### config.mk
export PLATFORM = ihp-sg13g2
export DESIGN_NAME = dpram_port_arbiter
export DESIGN_NICKNAME = d
export VERILOG_FILES = /design/src/rtl/dpram_port_arbiter.sv
export SDC_FILE = /design/constraint.sdc
export NUM_CORES = 1
export LEC_CHECK = 0
export BUFFER_PORTS_ARGS = -buffer_cell sg13g2_buf_2
export CORE_UTILIZATION = 55
export DETAILED_ROUTE_END_ITERATION = 10
export GPL_TIMING_DRIVEN = 0
export PLACE_DENSITY = 0.87
export SLEW_MARGIN = 30
export SYNTH_ARGS = -nofsm -noshare
export SYNTH_HDL_FRONTEND = slang
export SYNTH_SLANG_ARGS = --single-unit
### constraint.sdc
create_clock -name clk -period 2.5 [get_ports clk]
set_input_delay 0.5 -clock clk [delete_from_list [all_inputs] [get_ports clk]]
set_output_delay 0.5 -clock clk [all_outputs]
set_load 0.02 [all_outputs]
### src/rtl/dpram_port_arbiter.sv
// Round-robin arbiter sharing one dual-port RAM port between two requesters.
// Sweeps the memory with INIT_VALUE after reset and on request, then serves traffic.
module dpram_port_arbiter #(
  parameter int                    DATA_WIDTH = 8,
  parameter int                    MEM_DEPTH  = 16,
  parameter int                    ADDR_WIDTH = $clog2(MEM_DEPTH),
  parameter int                    RD_LATENCY = 1,
  parameter logic [DATA_WIDTH-1:0] INIT_VALUE = '0
) (
  input  logic                  clk,
  input  logic                  rst,
  input  logic                  i_clear,
  input  logic                  i_req0,
  input  logic                  i_req1,
  input  logic                  i_we0,
  input  logic                  i_we1,
  input  logic [ADDR_WIDTH-1:0] i_addr0,
  input  logic [ADDR_WIDTH-1:0] i_addr1,
  input  logic [DATA_WIDTH-1:0] i_din0,
  input  logic [DATA_WIDTH-1:0] i_din1,
  output logic                  o_gnt0,
  output logic                  o_gnt1,
  output logic                  o_rvalid0,
  output logic                  o_rvalid1,
  output logic [DATA_WIDTH-1:0] o_rdata0,
  output logic [DATA_WIDTH-1:0] o_rdata1,
  output logic                  o_busy,
  output logic                  o_en_wr,
  output logic                  o_we,
  output logic [ADDR_WIDTH-1:0] o_addr_wr,
  output logic [DATA_WIDTH-1:0] o_din,
  output logic                  o_en_rd,
  output logic                  o_rd_n,
  output logic [ADDR_WIDTH-1:0] o_addr_rd,
  input  logic [DATA_WIDTH-1:0] i_mem_dout
);

  localparam logic [1:0] ST_INIT  = 2'd0;
  localparam logic [1:0] ST_RUN   = 2'd1;
  localparam logic [1:0] ST_DRAIN = 2'd2;
  localparam int PIPE_DEPTH = 1 + RD_LATENCY;
  localparam logic [ADDR_WIDTH-1:0] LAST_ADDR = ADDR_WIDTH'(MEM_DEPTH - 1);

  logic [1:0]            state_q, state_d;
  logic [ADDR_WIDTH-1:0] init_addr_q, init_addr_d;
  logic                  prio1_q, prio1_d;
  logic [PIPE_DEPTH-1:0] pipe_vld_q, pipe_vld_d;
  logic [PIPE_DEPTH-1:0] pipe_id_q, pipe_id_d;
  logic                  en_wr_q, en_wr_d;
  logic                  we_q, we_d;
  logic [ADDR_WIDTH-1:0] addr_wr_q, addr_wr_d;
  logic [DATA_WIDTH-1:0] din_q, din_d;
  logic                  en_rd_q, en_rd_d;
  logic                  rd_n_q, rd_n_d;
  logic [ADDR_WIDTH-1:0] addr_rd_q, addr_rd_d;
  logic                  rvalid0_q, rvalid0_d;
  logic                  rvalid1_q, rvalid1_d;
  logic [DATA_WIDTH-1:0] rdata0_q, rdata0_d;
  logic [DATA_WIDTH-1:0] rdata1_q, rdata1_d;

  logic                  arb_ok;
  logic                  gnt0, gnt1, any_gnt, rd_gnt;
  logic                  sel_we;
  logic [ADDR_WIDTH-1:0] sel_addr;
  logic [DATA_WIDTH-1:0] sel_din;
  logic                  ret_vld, ret_id;

  // prio1_q set means r0 was granted last, so r1 wins a tie
  always_comb begin
    arb_ok   = !rst && (state_q == ST_RUN) && !i_clear;
    gnt0     = arb_ok && i_req0 && (!i_req1 || !prio1_q);
    gnt1     = arb_ok && i_req1 && (!i_req0 || prio1_q);
    any_gnt  = gnt0 || gnt1;
    sel_we   = gnt1 ? i_we1   : i_we0;
    sel_addr = gnt1 ? i_addr1 : i_addr0;
    sel_din  = gnt1 ? i_din1  : i_din0;
    rd_gnt   = any_gnt && !sel_we;
  end

  always_comb begin
    state_d     = state_q;
    init_addr_d = init_addr_q;
    prio1_d     = prio1_q;
    en_wr_d     = 1'b0;
    we_d        = 1'b0;
    en_rd_d     = 1'b0;
    rd_n_d      = 1'b1;
    addr_wr_d   = addr_wr_q;
    din_d       = din_q;
    addr_rd_d   = addr_rd_q;
    case (state_q)
      ST_INIT: begin
        en_wr_d   = 1'b1;
        we_d      = 1'b1;
        addr_wr_d = init_addr_q;
        din_d     = INIT_VALUE;
        if (init_addr_q == LAST_ADDR) begin
          init_addr_d = '0;
          state_d     = ST_RUN;
        end else begin
          init_addr_d = init_addr_q + ADDR_WIDTH'(1);
        end
      end
      ST_RUN: begin
        if (i_clear) begin
          state_d = ST_DRAIN;
        end else if (any_gnt) begin
          prio1_d = gnt0;
          if (sel_we) begin
            en_wr_d   = 1'b1;
            we_d      = 1'b1;
            addr_wr_d = sel_addr;
            din_d     = sel_din;
          end else begin
            en_rd_d   = 1'b1;
            rd_n_d    = 1'b0;
            addr_rd_d = sel_addr;
          end
        end
      end
      ST_DRAIN: begin
        if (pipe_vld_q == '0) begin
          state_d     = ST_INIT;
          init_addr_d = '0;
        end
      end
      default: begin
        state_d     = ST_INIT;
        init_addr_d = '0;
      end
    endcase
  end

  // Tag pipeline lines up each read's requester id with its data from the RAM
  always_comb begin
    pipe_vld_d = {pipe_vld_q[PIPE_DEPTH-2:0], rd_gnt};
    pipe_id_d  = {pipe_id_q[PIPE_DEPTH-2:0], gnt1};
    ret_vld    = pipe_vld_q[PIPE_DEPTH-1];
    ret_id     = pipe_id_q[PIPE_DEPTH-1];
    rvalid0_d  = ret_vld && !ret_id;
    rvalid1_d  = ret_vld && ret_id;
    rdata0_d   = rvalid0_d ? i_mem_dout : rdata0_q;
    rdata1_d   = rvalid1_d ? i_mem_dout : rdata1_q;
  end

  always_ff @(posedge clk) begin
    if (rst) begin
      state_q     <= ST_INIT;
      init_addr_q <= '0;
      prio1_q     <= 1'b0;
      pipe_vld_q  <= '0;
      pipe_id_q   <= '0;
      en_wr_q     <= 1'b0;
      we_q        <= 1'b0;
      addr_wr_q   <= '0;
      din_q       <= '0;
      en_rd_q     <= 1'b0;
      rd_n_q      <= 1'b1;
      addr_rd_q   <= '0;
      rvalid0_q   <= 1'b0;
      rvalid1_q   <= 1'b0;
      rdata0_q    <= '0;
      rdata1_q    <= '0;
    end else begin
      state_q     <= state_d;
      init_addr_q <= init_addr_d;
      prio1_q     <= prio1_d;
      pipe_vld_q  <= pipe_vld_d;
      pipe_id_q   <= pipe_id_d;
      en_wr_q     <= en_wr_d;
      we_q        <= we_d;
      addr_wr_q   <= addr_wr_d;
      din_q       <= din_d;
      en_rd_q     <= en_rd_d;
      rd_n_q      <= rd_n_d;
      addr_rd_q   <= addr_rd_d;
      rvalid0_q   <= rvalid0_d;
      rvalid1_q   <= rvalid1_d;
      rdata0_q    <= rdata0_d;
      rdata1_q    <= rdata1_d;
    end
  end

  assign o_gnt0    = gnt0;
  assign o_gnt1    = gnt1;
  assign o_busy    = (state_q != ST_RUN);
  assign o_en_wr   = en_wr_q;
  assign o_we      = we_q;
  assign o_addr_wr = addr_wr_q;
  assign o_din     = din_q;
  assign o_en_rd   = en_rd_q;
  assign o_rd_n    = rd_n_q;
  assign o_addr_rd = addr_rd_q;
  assign o_rvalid0 = rvalid0_q;
  assign o_rvalid1 = rvalid1_q;
  assign o_rdata0  = rdata0_q;
  assign o_rdata1  = rdata1_q;

endmodule

==> impl_metrics.tcl, run 1 <==
set metrics [dict create \
    outcome "completed" \
    tightest_slew_ps 356.5 \
    dp.cells 367 \
    drive_above_1_share_pct 25.27 \
    fin_crit_sh_pct 77.43 \
    overflow 0 \
    fin_area_um2 5309 \
    power.share.clock_pct 20.6 \
    fmax_ghz 0.5166 \
    worstPathArrival_ps 1440 \
    finalSetupTns_ps 0 \
    end_kind "output pin" \
    ctsHtreeMaxLevel 3 \
    remaining_drc_errors 0 \
    avgSynthCellArea_um2 17.44 \
    track_usage_pct 8.129 \
    critical_path.max_fanout 8 \
    wl_metal2_um 4872 \
    grt_pass1_wl_um 12950 \
    swShare_pct 14.17 \
    final_core_util_pct 74.72 \
    yosysWarnings 1 \
    final_cell_mix "buf_2, nand2_1, dfrbpq_1, tiehi, a21oi_1" \
    yosysSeqAreaShare_pct 57.89 \
    yosysUniqueCellTypes 28 \
    drv_cap 0 \
    mostFrequentLayoutCell "buf_2" \
    die_area_um2 14630 \
    wl_per_cell_um 22.38 \
    period_needed_ps 1936 \
    first_global_vias 1990 \
    cts-resized-gates 0 \
    initial_core_util_pct 57.18 \
    grt_start_max_net_pins 9 \
    dpl.hpwl_um 6756 \
    final_antenna_net_count 0 \
    crit_path_start_kind "flip-flop" \
    antenna_found_initial 0 \
    nWellTaps 0 \
    cts-root-buf "buf_4" \
    place_area_um2 5178 \
    setup_viol 0 \
    hold_viol_final 0 \
    finalNetCount 417 \
    seqPwrFrac_pct 74.4 \
    dieWidth_um 120.9 \
    stdcell_count 376 \
    power.total_mw 1.406 \
    design.core.area_um2 7105 \
    holdBufCountCts 0 \
    intPower_mw 1.206 \
    area_delta_synth_final_pct 30.68 \
    hp-class "flip-flop to flip-flop" \
    netlist_instances 233 \
    drv_fanout 0 \
    worst-setup-path-type "flip-flop to output pin" \
    p_sw_uw 199.1 \
    drtIter0Drc 86 \
    p_leak_nw 137.5 \
    cts.path.max_buffers 2 \
    cts_num_sinks 48 \
    fp-row-count 22 \
    ios 80 \
    clkLatencyLatePin_ps 230 \
    cts_setup_buffers 0 \
    ir_drop_mv 3.240 \
    clkTransAtPathRegs_ps 50 \
    dr_wl_metal3_um 3342 \
    synth_seq_cells 48 \
    slew_violations 0 \
    fin_skew_ps 6.086 \
    slew_headroom_pct 85.78 \
    drtPass1Iterations 4 \
    vias 1918 \
    power.density_nw_per_um2 264.8 \
    gp_congestion 0.5191 \
    syn_area_um2 4062 \
    metal4_length_um 200 \
    avgViaCountPerCell 5.101 \
    power_frac_comb_pct 5.0 \
    die_y_um 120.9 \
    cts_tree "built" \
    numCtsBuffers 9 \
    rsz0062_at_grt "no" \
    wl_um 8414 \
    antenna_cells 0 \
    io_buffers 79 \
    crit_required_ps 2000 \
]
layout make-up:
class	count	area, um^2
buffer	9	96.16
clock buffer	9	130.6
fill	341	1796
inverter	15	81.65
multi-input combinational	160	1526
sequential	48	2351
tie	48	348.4
timing repair buffer	87	774.7
final timing paths:
kind | depth (start not counted) | slack [ps] | to | from
hold / removal | 1 | 260 | pipe_id_q[1]$_SDFF_PP0_ | pipe_id_q[0]$_SDFF_PP0_
setup reg to reg | 8 | 1020 | o_din[5]$_SDFFE_PP0P_ | state_q[0]$_SDFFE_PP0P_
hold reg to reg | 1 | 260 | pipe_id_q[1]$_SDFF_PP0_ | pipe_id_q[0]$_SDFF_PP0_
setup / recovery | 7 | 560 | o_gnt1 | state_q[0]$_SDFFE_PP0P_
worst max-delay path, stage by stage (launching register included):
cell	delay [ps]
dfrbpq_1	260
nor2b_2	250
nand4_1	140
buf_4	130
buf_4	90
buf_1	170
inv_1	60
buf_2	100
Yosys cell counts:
cell type	instances	share of area, %
inv_1	15	2.0
mux2_1	13	5.8
nor3_1	2	0.45
buf_1	6	1.1
a21oi_1	24	5.4
nor2b_2	1	0.31
and2_1	4	0.89
nor2_1	9	1.6
a22oi_1	4	1.1
a21oi_2	1	0.36
tiehi	1	0.18
or2_1	5	1.1
nand3b_1	2	0.63
a21o_1	1	0.31
nand2b_1	10	2.2
nand2_1	48	8.6
dfrbpq_1	48	58
o21ai_1	18	4.0
and4_1	1	0.36
xnor2_1	2	0.71
buf_4	2	0.71
xor2_1	1	0.36
nand2b_2	1	0.36
nor2b_1	9	2.0
nand2_2	1	0.27
nand3_1	1	0.22
nand4_1	2	0.54
buf_8	1	0.58
logic make-up after synthesis:
family,count (synthesis),share of synthesized area [%]
buffers and inverters,24,4.377
AND/OR/NAND/NOR,96,19.56
XOR/XNOR,3,1.072
flip-flops,48,57.89
multiplexers,13,5.806
other,1,0.1787
AO/OA/AOI/OAI,48,11.12
power by group through the flow:
| stage | clock network (mW) | registers (mW) | logic (mW) |
|---|---|---|---|
| final | 0.290 | 1.05 | 0.0701 |
| after CTS | 0.297 | 1.05 | 0.0680 |
| after floorplan | 0 | 1.06 | 0.0333 |
| after detailed placement | 0 | 1.06 | 0.0676 |
| after global placement | 0 | 1.06 | 0.0636 |
| after global routing | 0.328 | 1.04 | 0.0772 |
sequential cells by signal, summed over array words and instances, names as in the netlist, 2 cells and up:
signal       cells
o_addr_wr        4
init_addr_q      4
o_addr_rd        4
state_q          2
pipe_id_q        2
pipe_vld_q       2
o_rdata0         8
o_rdata1         8
o_din            8
per-stage QoR:
step / hold slack (ps) / setup WS, ps
6_report: 260.4 / 564.3
5_1_grt: 274.9 / 436.7
4_1_cts: 262.4 / 552.3
3_5_place_dp: 249.8 / 571.1
3_3_place_gp: 248.0 / 781.1
2_1_floorplan: 246.4 / 967.1
layer usage:
metal	GRT usage [%]	share of wire, %
Metal3	11.47	40
Metal5	0	0
Metal4	0	2.4
Metal2	22.34	58
(Power assumes the default switching activity.)
==> run 2: changes to the inputs <==
Settings changed: CORE_UTILIZATION 55 to 51, PLACE_DENSITY 0.87 to 0.81.
Clock period 2.5 ns to 2 ns, I/O delays scaled along.
==> impl_metrics.tcl, run 2 (synthesized netlist as in run 1, its figures left out) <==
set metrics [dict create \
    outcome "completed" \
    antenna_cells 0 \
    hold_end "pipe_id_q[1]$_SDFF_PP0_" \
    fmax_ghz 0.5611 \
    stdcell_count 376 \
    grt_start_max_net_pins 9 \
    r2r-end "o_din[5]$_SDFFE_PP0P_" \
    clkTransAtPathRegs_ps 40 \
    io_buffers 79 \
    slew_headroom_pct 86.19 \
    power.density_nw_per_um2 330.1 \
    nWellTaps 0 \
    avgViaCountPerCell 5.000 \
    drv_cap 0 \
    slew_violations 0 \
    antenna_found_initial 0 \
    worst-setup-path-type "flip-flop to output pin" \
    metal4_length_um 141 \
    p_sw_uw 244.3 \
    fp-row-count 23 \
    wl_metal2_um 4691 \
    finalNetCount 417 \
    drtIter0Drc 43 \
    setup_viol 0 \
    worstPathArrival_ps 1380 \
    grt_pass1_wl_um 12520 \
    design.core.area_um2 7720 \
    initial_core_util_pct 52.62 \
    cts-root-buf "buf_4" \
    cts-resized-gates 0 \
    remaining_drc_errors 0 \
    drtPass1Iterations 4 \
    intPower_mw 1.508 \
    holdBufCountCts 0 \
    drive_above_1_share_pct 25.27 \
    overflow 0 \
    cts_tree "built" \
    final_cell_mix "buf_2, nand2_1, dfrbpq_1, tiehi, a21oi_1" \
    ios 80 \
    gp_congestion 0.5543 \
    die_area_um2 15440 \
    power_frac_comb_pct 4.9 \
    reg2reg_from "state_q[0]$_SDFFE_PP0P_" \
    die_y_um 124.3 \
    end_kind "output pin" \
    r2r_setup_slack_ps 600 \
    final_antenna_net_count 0 \
    first_global_vias 1969 \
    crit_path_start_kind "flip-flop" \
    tightest_slew_ps 346.2 \
    fin_crit_sh_pct 89.11 \
    ctsHtreeMaxLevel 3 \
    track_usage_pct 7.257 \
    cts_num_sinks 48 \
    power.share.clock_pct 20.5 \
    wl_per_cell_um 21.32 \
    area_delta_synth_final_pct 30.68 \
    numCtsBuffers 9 \
    dpl.hpwl_um 6690 \
    seqPwrFrac_pct 74.6 \
    crit_required_ps 1600 \
    p_leak_nw 176.3 \
    cts_setup_buffers 0 \
    final-seq-area_um2 2351 \
    nFillCells 389 \
    wl_um 8015 \
    cts.path.max_buffers 2 \
    swShare_pct 13.94 \
    rsz0062_at_grt "no" \
    critical_path.max_fanout 8 \
    fin_skew_ps 3.000 \
    hold-path-cell-count 1 \
    clkLatencyLatePin_ps 220 \
    period_needed_ps 1782 \
    hp-class "flip-flop to flip-flop" \
    ir_drop_mv 3.878 \
    r2r_cells 8 \
    mostFrequentLayoutCell "buf_2" \
    dp.cells 367 \
    dr_wl_metal3_um 3182 \
    dieWidth_um 124.3 \
    multi_input_area_um2 1526 \
    drv_fanout 0 \
    vias 1880 \
    hold_viol_final 0 \
    finalSetupTns_ps 0 \
    hold_start "pipe_id_q[0]$_SDFF_PP0_" \
]
==> run 2: cell counts in the layout (fill, tap and decap cells not counted) <==
No cell type changed its count.
==> run 2: worst max-delay path by stage <==
stage | start | slack, ps | endpoint
floorplan | rst | 670 | o_gnt1
global placement | i_clear | 480 | o_gnt1
detailed placement | i_clear | 320 | o_gnt1
CTS | state_q[0]$_SDFFE_PP0P_ | 200 | o_gnt1
global route | state_q[0]$_SDFFE_PP0P_ | 80 | o_gnt1
finish | state_q[0]$_SDFFE_PP0P_ | 220 | o_gnt1
==> run 2: stage by stage <==
| stage | total power [mW] | utilization (%) | cell area (um^2) | worst slack (ps) | hold slack (ps) |
|---|---|---|---|---|---|
| floorplan | 1.366 | - | 4404 | 667.1 | 246.4 |
| global placement | 1.403 | 66.32 | 5120 | 478.8 | 248.1 |
| detailed placement | 1.408 | 67.07 | 5178 | 316.3 | 250.6 |
| CTS | 1.761 | 68.77 | 5309 | 203.3 | 263.0 |
| global route | 1.804 | 68.77 | 5309 | 77.66 | 285.6 |
| finish | 1.752 | 68.77 | 5309 | 217.8 | 262.1 |
==> run 2: power by group through the flow <==
stage | clock network [mW] | registers [mW] | logic (mW)
after floorplan | 0 | 1.32 | 0.0416
after global placement | 0 | 1.32 | 0.0799
after detailed placement | 0 | 1.32 | 0.0846
after CTS | 0.370 | 1.31 | 0.0848
after global routing | 0.402 | 1.31 | 0.0958
final | 0.360 | 1.31 | 0.0864
==> run 2: layout make-up <==
class,instances,area share [%]
inverter,15,1.538
timing repair buffer,87,14.59
sequential,48,44.29
multi-input combinational,160,28.74
tie,48,6.562
clock buffer,9,2.461
buffer,9,1.811
==> run 2: metal layers <==
metal   global-route usage [%]  part of all wire, %
Metal3                   10.20                   40
Metal4                       0                  1.8
Metal2                   20.12                   59
Metal5                       0                    0
==> run 2: worst max-delay path, cell delays in order, from the launching register on <==
cell,delay [ps]
dfrbpq_1,250
nor2b_2,230
nand4_1,150
buf_4,130
buf_4,90
buf_1,160
inv_1,60
buf_2,100
==> run 3: changes to the inputs <==
Settings changed: PLACE_DENSITY 0.81 to default, PLACE_DENSITY_LB_ADDON from default to 0.15, RECOVER_POWER from default to 100.
==> impl_metrics.tcl, run 3 (synthesized netlist as in run 1, its figures left out) <==
set metrics [dict create \
    wl_per_cell_um 21.99 \
    cp.depth 7 \
    p_sw_uw 250.4 \
    antenna_cells 0 \
    crit_slowest_cell "dfrbpq_1" \
    worstPathArrival_ps 1420 \
    avgViaCountPerCell 5.136 \
    cpLargestDelayFamily "buffers and inverters" \
    overflow 0 \
    nWellTaps 0 \
    power.density_nw_per_um2 338.1 \
    cts-root-buf "buf_4" \
    hold_start "pipe_id_q[0]$_SDFF_PP0_" \
    cts.path.max_buffers 2 \
    critical_path.max_fanout 8 \
    power_frac_comb_pct 4.8 \
    grt_pass1_wl_um 13160 \
    nFillCells 439 \
    cp_common_cell "buf_1" \
    r2r_setup_slack_ps 520 \
    power.share.clock_pct 20.8 \
    slew_violations 0 \
    holdBufCountCts 0 \
    finalNetCount 417 \
    grt_start_max_net_pins 9 \
    area_delta_synth_final_pct 27.91 \
    gp_congestion 0.5110 \
    fin_skew_ps 5.497 \
    ir_drop_mv 4.187 \
    dpl.hpwl_um 6881 \
    die_area_um2 15440 \
    numCtsBuffers 9 \
    design.core.area_um2 7720 \
    remaining_drc_errors 0 \
    initial_core_util_pct 52.62 \
    cp.buffers_inverters 5 \
    ios 80 \
    drive_above_1_share_pct 13.03 \
    dieWidth_um 124.3 \
    path_cells "nor2b_2 -> nand4_1 -> buf_4 -> buf_1 -> buf_1 -> inv_1 -> buf_2" \
    cts_setup_buffers 0 \
    final_cell_mix "buf_1, nand2_1, dfrbpq_1, tiehi, buf_2" \
    fmax_ghz 0.5484 \
    wl_um 8267 \
    worst-setup-path-type "flip-flop to output pin" \
    hp-class "flip-flop to flip-flop" \
    clkLatencyLatePin_ps 230 \
    drtPass1Iterations 4 \
    dp.cells 367 \
    intPower_mw 1.506 \
    cts-resized-gates 0 \
    slew_headroom_pct 86.81 \
    tightest_slew_ps 330.6 \
    place_area_um2 5178 \
    cts_tree "built" \
    first_global_vias 2059 \
    fp-row-count 23 \
    track_usage_pct 7.709 \
    fin_area_um2 5196 \
    hold_viol_final 0 \
    vias 1931 \
    slowest_delay_ps 250 \
    drtIter0Drc 129 \
    clkTransAtPathRegs_ps 50 \
    p_leak_nw 171.0 \
    crit_path_start_kind "flip-flop" \
    finalSetupTns_ps 0 \
    stdcell_count 376 \
    r2r_cells 8 \
    antenna_found_initial 0 \
    r2r-end "o_din[7]$_SDFFE_PP0P_" \
    period_needed_ps 1824 \
    mostFrequentLayoutCell "buf_1" \
    reg2reg_from "state_q[0]$_SDFFE_PP0P_" \
    io_buffers 79 \
    rsz0062_at_grt "no" \
    seqPwrFrac_pct 74.4 \
    fin_crit_sh_pct 91.18 \
    final_antenna_net_count 0 \
    cts_num_sinks 48 \
    setup_viol 0 \
    outcome "completed" \
    power.total_mw 1.757 \
    hold_end "pipe_id_q[1]$_SDFF_PP0_" \
    swShare_pct 14.25 \
    hold-path-cell-count 1 \
    crit_required_ps 1600 \
    end_kind "output pin" \
    drv_fanout 0 \
    ctsHtreeMaxLevel 3 \
    drv_cap 0 \
    die_y_um 124.3 \
]
run 3: cell count changes in the layout (fill, tap and decap cells not counted):
cell | previous run | this run
a21oi_1 | 24 | 25
buf_4 | 11 | 10
nand2b_2 | 1 | 0
nand2_1 | 48 | 49
buf_8 | 1 | 0
nand2_2 | 1 | 0
a21oi_2 | 1 | 0
nand2b_1 | 10 | 11
buf_1 | 14 | 57
buf_2 | 79 | 38
run 3: worst max-delay path by stage:
stage / startpoint / to / slack, ps
after global routing: state_q[0]$_SDFFE_PP0P_ / o_gnt1 / 50
after CTS: state_q[0]$_SDFFE_PP0P_ / o_gnt1 / 180
after detailed placement: i_clear / o_gnt1 / 310
after floorplan: rst / o_gnt1 / 670
after global placement: i_clear / o_gnt1 / 470
final: state_q[0]$_SDFFE_PP0P_ / o_gnt1 / 180
run 3: layout make-up:
cell class	instances	area (um^2)	area share (%)
buffer	9	72.58	1.397
inverter	15	81.65	1.571
multi-input combinational	160	1511	29.09
timing repair buffer	87	700.4	13.48
clock buffer	9	130.6	2.514
tie	48	348.4	6.704
sequential	48	2351	45.25
run 3: power by group through the flow:
stage | Combinational, mW | Clock, mW | Sequential, mW
2_1_floorplan | 0.0416 | 0 | 1.32
5_1_grt | 0.0946 | 0.405 | 1.31
3_5_place_dp | 0.0846 | 0 | 1.32
6_report | 0.0849 | 0.366 | 1.31
3_3_place_gp | 0.0804 | 0 | 1.32
4_1_cts | 0.0848 | 0.369 | 1.31
run 3: layer usage:
| layer | wire, um | global-route usage (%) | vias to the layer above |
|---|---|---|---|
| Metal4 | 107 | 0 | 0 |
| Metal5 | 0 | 0 | - |
| Metal3 | 3314 | 11.00 | 32 |
| Metal1 | - | - | 1040 |
| Metal2 | 4844 | 21.16 | 859 |
run 3: through the flow:
stage	util (%)	hold slack, ps	setup WS (ps)
after floorplan	-	246.4	667.1
after global placement	66.32	249.9	470.4
after detailed placement	67.07	252.4	314.5
after CTS	68.77	264.7	183.7
after global routing	67.31	274.7	50.73
final	67.31	263.2	176.4
